--- src/rtl/serial_paralelo_rx_pkg.sv ---
// Shared definitions for the PHY serial receive path.
//   ComSym     : comma/alignment symbol, idle filler once the link is active
//   rx_state_e : receiver lock state (hunt for comma, count commas, active)
package serial_paralelo_rx_pkg;

  localparam logic [7:0] ComSym = 8'hBC;

  typedef enum logic [1:0] {
    StHunt   = 2'd0,
    StInit   = 2'd1,
    StActive = 2'd2
  } rx_state_e;

endpackage

--- src/rtl/serial_paralelo_rx_shift_det.sv ---
// serial_shift_detector: 8-bit MSB-first shift register with comma comparator.
// Ports:
//   clk_i       : bit clock (clk_32f)
//   rst_i       : synchronous active-high reset, clears the register
//   data_i      : serial input bit
//   shreg_nxt_o : register contents including the bit being sampled this edge
//   com_match_o : shreg_nxt_o equals the comma symbol
module serial_shift_detector #(
  parameter logic [7:0] ComSymP = 8'hBC
) (
  input  logic       clk_i,
  input  logic       rst_i,
  input  logic       data_i,
  output logic [7:0] shreg_nxt_o,
  output logic       com_match_o
);

  logic [7:0] shreg_q;

  // Look-ahead view so the FSM can act on a complete byte on the edge that samples its LSB.
  assign shreg_nxt_o = {shreg_q[6:0], data_i};
  assign com_match_o = (shreg_nxt_o == ComSymP);

  always_ff @(posedge clk_i) begin
    if (rst_i) begin
      shreg_q <= 8'h00;
    end else begin
      shreg_q <= shreg_nxt_o;
    end
  end

endmodule

--- src/rtl/serial_paralelo_rx.sv ---
// serial_paralelo_rx: receive-side deserializer. Hunts bit-by-bit for the comma,
// requires BC_COUNT aligned commas to go active, then presents each non-comma
// byte in parallel, held for one byte slot.
// Ports:
//   clk_32f     : bit clock, one serial bit per rising edge
//   rst         : synchronous active-high reset
//   data_in     : serial bit stream, MSB first
//   active      : link active (sticky until reset)
//   data_out    : last received non-comma byte
//   valid_out   : data_out was received in the current byte slot
//   byte_strobe : one-cycle pulse at each aligned byte boundary
module serial_paralelo_rx
  import serial_paralelo_rx_pkg::*;
#(
  parameter int unsigned BC_COUNT = 4,
  parameter logic [7:0]  COM_SYM  = ComSym
) (
  input  logic       clk_32f,
  input  logic       rst,
  input  logic       data_in,
  output logic       active,
  output logic [7:0] data_out,
  output logic       valid_out,
  output logic       byte_strobe
);

  localparam int unsigned CntW = $clog2(BC_COUNT + 1);
  localparam logic [CntW-1:0] BcCountW = CntW'(BC_COUNT);

  rx_state_e       state_q, state_d;
  logic [2:0]      bit_cnt_q, bit_cnt_d;
  logic [CntW-1:0] com_cnt_q, com_cnt_d, com_cnt_inc;
  logic            active_q, active_d;
  logic [7:0]      data_q, data_d;
  logic            valid_q, valid_d;
  logic            strobe_q, strobe_d;

  logic [7:0] shreg_nxt;
  logic       com_match;
  logic       boundary;

  serial_shift_detector #(
    .ComSymP (COM_SYM)
  ) u_shift_det (
    .clk_i       (clk_32f),
    .rst_i       (rst),
    .data_i      (data_in),
    .shreg_nxt_o (shreg_nxt),
    .com_match_o (com_match)
  );

  assign boundary    = (bit_cnt_q == 3'd7);
  assign com_cnt_inc = (com_cnt_q == BcCountW) ? com_cnt_q : com_cnt_q + CntW'(1);

  always_comb begin
    state_d   = state_q;
    bit_cnt_d = bit_cnt_q;
    com_cnt_d = com_cnt_q;
    active_d  = active_q;
    data_d    = data_q;
    valid_d   = valid_q;
    strobe_d  = 1'b0;

    unique case (state_q)
      StHunt: begin
        if (com_match) begin
          bit_cnt_d = 3'd0;
          com_cnt_d = CntW'(1);
          strobe_d  = 1'b1;
          if (BC_COUNT == 1) begin
            state_d  = StActive;
            active_d = 1'b1;
          end else begin
            state_d = StInit;
          end
        end
      end
      StInit: begin
        bit_cnt_d = bit_cnt_q + 3'd1;
        if (boundary) begin
          strobe_d = 1'b1;
          if (com_match) begin
            com_cnt_d = com_cnt_inc;
            if (com_cnt_inc == BcCountW) begin
              state_d  = StActive;
              active_d = 1'b1;
            end
          end else begin
            // Broken comma run: drop alignment and resume the bit-level search.
            state_d   = StHunt;
            com_cnt_d = '0;
            bit_cnt_d = 3'd0;
          end
        end
      end
      StActive: begin
        bit_cnt_d = bit_cnt_q + 3'd1;
        if (boundary) begin
          strobe_d = 1'b1;
          if (!com_match) begin
            data_d  = shreg_nxt;
            valid_d = 1'b1;
          end else begin
            valid_d = 1'b0;
          end
        end
      end
      default: begin
        state_d = StHunt;
      end
    endcase
  end

  always_ff @(posedge clk_32f) begin
    if (rst) begin
      state_q   <= StHunt;
      bit_cnt_q <= 3'd0;
      com_cnt_q <= '0;
      active_q  <= 1'b0;
      data_q    <= 8'h00;
      valid_q   <= 1'b0;
      strobe_q  <= 1'b0;
    end else begin
      state_q   <= state_d;
      bit_cnt_q <= bit_cnt_d;
      com_cnt_q <= com_cnt_d;
      active_q  <= active_d;
      data_q    <= data_d;
      valid_q   <= valid_d;
      strobe_q  <= strobe_d;
    end
  end

  assign active      = active_q;
  assign data_out    = data_q;
  assign valid_out   = valid_q;
  assign byte_strobe = strobe_q;

endmodule
--- config.mk ---
export PLATFORM = asap7
export DESIGN_NAME = serial_paralelo_rx
export DESIGN_NICKNAME = d
export VERILOG_FILES = /design/src/rtl/serial_paralelo_rx_pkg.sv /design/src/rtl/serial_paralelo_rx_shift_det.sv /design/src/rtl/serial_paralelo_rx.sv
export SDC_FILE = /design/constraint.sdc
export NUM_CORES = 1
export LEC_CHECK = 0
export BUFFER_PORTS_ARGS = -buffer_cell BUFx4_ASAP7_75t_R
export CAP_MARGIN = 20
export CORE_MARGIN = 1
export CORE_UTILIZATION = 38
export CORNER = WC
export CTS_CLUSTER_DIAMETER = 50
export DETAILED_ROUTE_END_ITERATION = 8
export GPL_TIMING_DRIVEN = 1
export PLACE_DENSITY_LB_ADDON = 0.12
export SLEW_MARGIN = 20
export SYNTH_ARGS = -nofsm -noshare
export SYNTH_HDL_FRONTEND = slang
export SYNTH_HIERARCHICAL = 1
export SYNTH_MINIMUM_KEEP_SIZE = 0
export SYNTH_SLANG_ARGS = --single-unit
export TNS_END_PERCENT = 10
--- constraint.sdc ---
# times in ps, capacitances in fF
create_clock -name clk_32f -period 500 [get_ports clk_32f]
set_input_delay 100 -clock clk_32f [delete_from_list [all_inputs] [get_ports clk_32f]]
set_output_delay 100 -clock clk_32f [all_outputs]
set_load 1 [all_outputs]
**Yosys cells after proc, flatten, opt, wreduce, memory -nomap -nowiden**

Index checks and enable logic that the tools add are counted.

- Bits in registers: 26
- Input port bits: 3
- Output and inout bits: 11
- Logic and storage cells: 49

- Add/sub/neg operators: 2
- Eq/ne operators: 9
- Muxes and demuxes: 18
- Bitwise logic cells: 2
- Reduce and logical (&&, ||, !) cells: 10

Operators with widths:

| cell | number |
|---|---|
| two-way mux 3 bit | 7 |
| equality test 3 bit, second input constant | 3 |
| one-hot mux 3 bit (3 select lines) | 1 |
| equality test 8 bit, second input constant | 1 |
| two-way mux 2 bit | 4 |
| AND reduction 4 bit | 2 |
| adder 3 x 1 -> 3 bit, second input constant | 2 |
| one-hot mux 2 bit (3 select lines) | 1 |
| one-hot mux 3 bit (2 select lines) | 1 |
| AND reduction 3 bit | 2 |
| inequality test 2 bit, second input constant | 2 |
| AND reduction 2 bit | 2 |
| two-way mux 1 bit | 3 |
| inequality test 3 bit, second input constant | 1 |
| nonzero test 3 bit | 1 |
| equality test 2 x 1 -> 1 bit, second input constant | 1 |
| equality test 2 bit, second input constant | 1 |
| logical NOT 2 bit | 1 |
| NOT 1 bit | 2 |
| one-hot mux 1 bit (2 select lines) | 1 |
| nonzero test 2 bit | 1 |
| OR reduction 2 bit | 1 |

**Logic depth before layout (Yosys ltp)**

- Depth in word-level cells: 7
- Mapped depth: 9
- Mapped depth without buffers: 6

**Cells and area by module**

The synthesis kept the hierarchy.

Modules (own cells, without submodules):

| module | times used | cells each | area each (um^2) |
|---|---|---|---|
| serial_paralelo_rx | 1 | 119 | 15.163 |
| serial_shift_detector | 1 | 28 | 3.805 |

**Least setup slack after synthesis**

No wires, ideal clock.

- Path type: register to register
- From: register u_shift_det.shreg_q[5]
- To: register data_q[6] (netlist: data_out[6])
- Library setup time: 26.8 ps
- Data arrival time: 409.1 ps
- Data required time: 473.2 ps
- Slack: 64.1 ps
- Cell stages (with the launch flop): 10
- Buffers on the path: 4
- Period minus slack after synthesis: 435.9 ps
- Cells stage by stage: DFFHQNx1 AND2x4 AND5x2 BUFx3 OR4x1 BUFx6f BUFx12f NAND2x1 OA211x2 BUFx6f

- Longest elaborated chain between the ends: 3

RTL lines:

| item | line | source |
|---|---|---|
| start: declaration | serial_paralelo_rx_shift_det.sv:18 | `logic [7:0] shreg_q;` |
| start signal: assignment | serial_paralelo_rx_shift_det.sv:28 | `shreg_q <= shreg_nxt_o;` |
| equality test 8 bit | serial_paralelo_rx_shift_det.sv:22 | `assign com_match_o = (shreg_nxt_o == ComSymP);` |
| net com_match | serial_paralelo_rx.sv:39 | `logic com_match;` |
| NOT 1 bit (no source line) | - |  |
| AND reduction 3 bit (no source line) | - |  |
| end signal: assignment | serial_paralelo_rx.sv:128 | `data_q <= data_d;` |
| end: declaration | serial_paralelo_rx.sv:34 | `logic [7:0] data_q, data_d;` |

The timed path passes the listed nets, and every way through them passes these cells.
A chain may end at the register's enable or synchronous reset.

**Worst setup path after layout**

- From: register bit_cnt_q[1]
- To: register data_q[5] (netlist: data_out[5])

- Longest elaborated chain between the ends: 2

RTL lines:

| item | line | source |
|---|---|---|
| start: declaration | serial_paralelo_rx.sv:31 | `logic [2:0] bit_cnt_q, bit_cnt_d;` |
| start signal: assignment | serial_paralelo_rx.sv:125 | `bit_cnt_q <= bit_cnt_d;` |
| equality test 3 bit | serial_paralelo_rx.sv:52 | `assign boundary = (bit_cnt_q == 3'd7);` |
| AND reduction 3 bit (no source line) | - |  |

No other way between the ends.

==> impl_results.md <==
- Status: finished, final reports clean
- Global-route wire length before repair: about 460 µm
- Vias in the first global route: 989
- Initial Util: between 40% and 50%
- Filler Cell Count: around 250
- Wire per inst: roughly 1.3 µm
- Initial DRC Count: 26
- Worst skew pair latency: 76 ps
- Pin count of the biggest net entering global routing: 18
- Total global-route track usage: ~4.5%
- Cell taking the most area after synthesis: DFFHQNx1
- Fin. Hold Viols: 0
- Slew Limit Fails: 0
- Sequential area share after synthesis: 39.97%
- Sinks on Clock Net: 26
- Final nets: between 150 and 200
- Post-Syn Area: 18.97 µm²
- Die width: approximately 9.1 µm
- Via density: 5.444
- Power Density: approximately 3600 mW/mm²
- DRC errors left: 0
- CTS buffer count: 3
- Final Util: between 40% and 50%
- Hold Crit Class: in -> reg
- Final HPWL DP: around 190 µm
- RSZ-0062 raised after global routing: no
- Synth unique cells: 27
- Share of cells above drive strength 1: between 20 and 30%
- # port buffers: 13
- Rows: 25
- Reg clk slew, reported paths: just over 70 ps
- Min cycle time layout: about 410 ps
- Tot Pwr: 0.07179 mW
- Chip Height: between 9 and 10 µm
- Final worst-path cycle share: between 80% and 90%
- Post-CTS setup buffer count: 0
- Vias post-DR: around 1100
- CP endpoint kind: flip-flop
- CTS tree: built
- Kind of critical path: reg -> reg
- Max Clock Skew: between 7 and 8 ps
- Crit-path max FO: 17
- FMAX: 2.461 GHz
- Largest cells by area after synthesis: DFFHQNx1, BUFx6f, OA211x2
- Hold-fix buffers, CTS: 0
- Ys Warns: 33
- Die area: between 80 and 90 µm²
- R2r setup slk: 94 ps
- Post-Syn Instances: approximately 150
- Maximum vdd drop: ~0.9 mV
- Core area: ~47 µm²
- H-tree Lvls: 1
- Post-Syn Area per Cell: about 0.13 µm²
- I/O pin count: 14
- Max-cap violations: 0
- CP Data Arrival Time: between 400 and 500 ps
- Detail Route Antenna Nets: 0
- Total gr overflow: 0
- Synth top area share: approximately two fifths
- CP required: between 500 and 600 ps
- Smallest setup slack after layout: around 94 ps
- CTS max path bufs: 2
- Seq cells post-synth: 26
- Setup WS pre-CTS: just over 70 ps
- P_leak: ~280 nW
- Drt total wl: 263 µm
- Worst slew pin tran: ~130 ps
- Syn_nets: 150
- Final GP Congestion: ~0.48
- Setup-failing EPs final: 0
- # resized after CTS: 0
- # diodes: 0
- Final setup TNS: 0 ps
- Clock root cell: BUFx2
- TritonRoute pass-1 iters: 2
- Area growth from synthesis to layout: 5.147%
- Worst slew margin: around three fifths
- CP Launch Type: flip-flop
## report_power, final
part | switching (mW) | internal, mW
Clock | 0.0151 | 0.00564
Sequential | 0.000296 | 0.0484
Combinational | 0.00139 | 0.000697
Total | 0.0167 | 0.0548
## sequential cells by signal (all words and copies together), names as in the netlist
signal / cells
state_q: 2
bit_cnt_q: 3
u_shift_det/shreg_q: 7
data_out: 8
valid_out: 1
com_cnt_q: 3
byte_strobe: 1
active: 1
## per-stage QoR
stage               std cells  instance area (µm²)  hold slack, ps
floorplan                 147                18.97           76.61
global placement          194                19.65           79.00
detailed placement        194                19.65           80.10
CTS                       198                19.95           54.01
global route              198                19.95           49.79
finish                    198                19.95           56.65
## cell usage in the layout (no fill, tap or decap)
master     n
AOI21x1    5
INVx2      2
OAI21x1    4
AND5x2     1
AND2x2     1
AND2x4     1
OR3x2      1
AND3x1     5
OA211x2   11
BUFx3      1
NOR2x1    11
INVx1     25
AOI211x1   1
AND4x1     2
XNOR2x2    1
AO32x1     1
DFFHQNx1  26
BUFx2      5
INVx3      1
XOR2x2     1
OR4x1      1
AND4x2     1
AO21x1     5
OR3x1      7
OR4x2      3
NAND2x1   12
BUFx4     13
## cells in the mapped netlist
master,instances
NAND2x1,12
AND2x2,1
AOI21x1,5
XOR2x2,1
INVx1,25
OR3x1,7
BUFx6f,10
OA211x2,11
NOR2x1,11
INVx2,2
OR4x1,1
OR4x2,3
BUFx12f,1
AOI211x1,1
BUFx2,6
AND5x2,1
OAI21x1,4
OR3x2,1
BUFx3,2
AND2x4,1
DFFHQNx1,26
AO32x1,1
AO21x1,5
XNOR2x2,1
AND4x2,1
AND3x1,5
AND4x1,2
## layout make-up
class                           count  area, µm²  area share [%]
Clock buffer                        3     0.2187           1.096
Clock inverter                      1    0.07290          0.3655
Inverter                           27      1.210           6.067
Multi-Input combinational cell     75      7.844           39.33
Sequential cell                    26      7.582           38.01
Tap cell                           50      1.458           7.310
Timing Repair Buffer               16      1.560           7.822
## critical path: stages, from the launching register on
cell,delay (ps)
DFFHQNx1,121
OR3x2,80
OR4x1,62
BUFx3,54
NAND2x1,25
OA211x2,41
## final timing paths
path | from | end | cells past startpoint
setup / recovery | bit_cnt_q[1]$_SDFFE_PP0P_ | data_out[5]$_SDFFE_PP0P_ | 5
hold / removal | data_in | u_shift_det/shreg_q[0]$_SDFF_PP0_ | 2
setup reg to reg | bit_cnt_q[1]$_SDFFE_PP0P_ | data_out[5]$_SDFFE_PP0P_ | 5
hold reg to reg | active$_SDFFE_PP0P_ | active$_SDFFE_PP0P_ | 1
## kinds of logic (layout without fill, tap and decap cells)
kind of cell / count (synthesis) / in the layout / share of synthesized area, %
buffers and inverters: 46 / 47 / 18.68
XOR/XNOR: 2 / 2 / 1.691
flip-flops: 26 / 26 / 39.97
AND/OR/NAND/NOR: 46 / 46 / 23.52
AO/OA/AOI/OAI: 27 / 27 / 16.14
## per-layer routing
layer | vias up | track usage (%) | routed length, µm
M1 | 467 | - | -
M2 | 575 | 11.94 | 130
M3 | 25 | 6.943 | 109
M4 | 11 | 1.499 | 13
M5 | 0 | 2.002 | 9
M6 | 0 | 0 | 0
M7 | - | 0 | 0
Note: power is estimated with default switching activity, not from simulation.
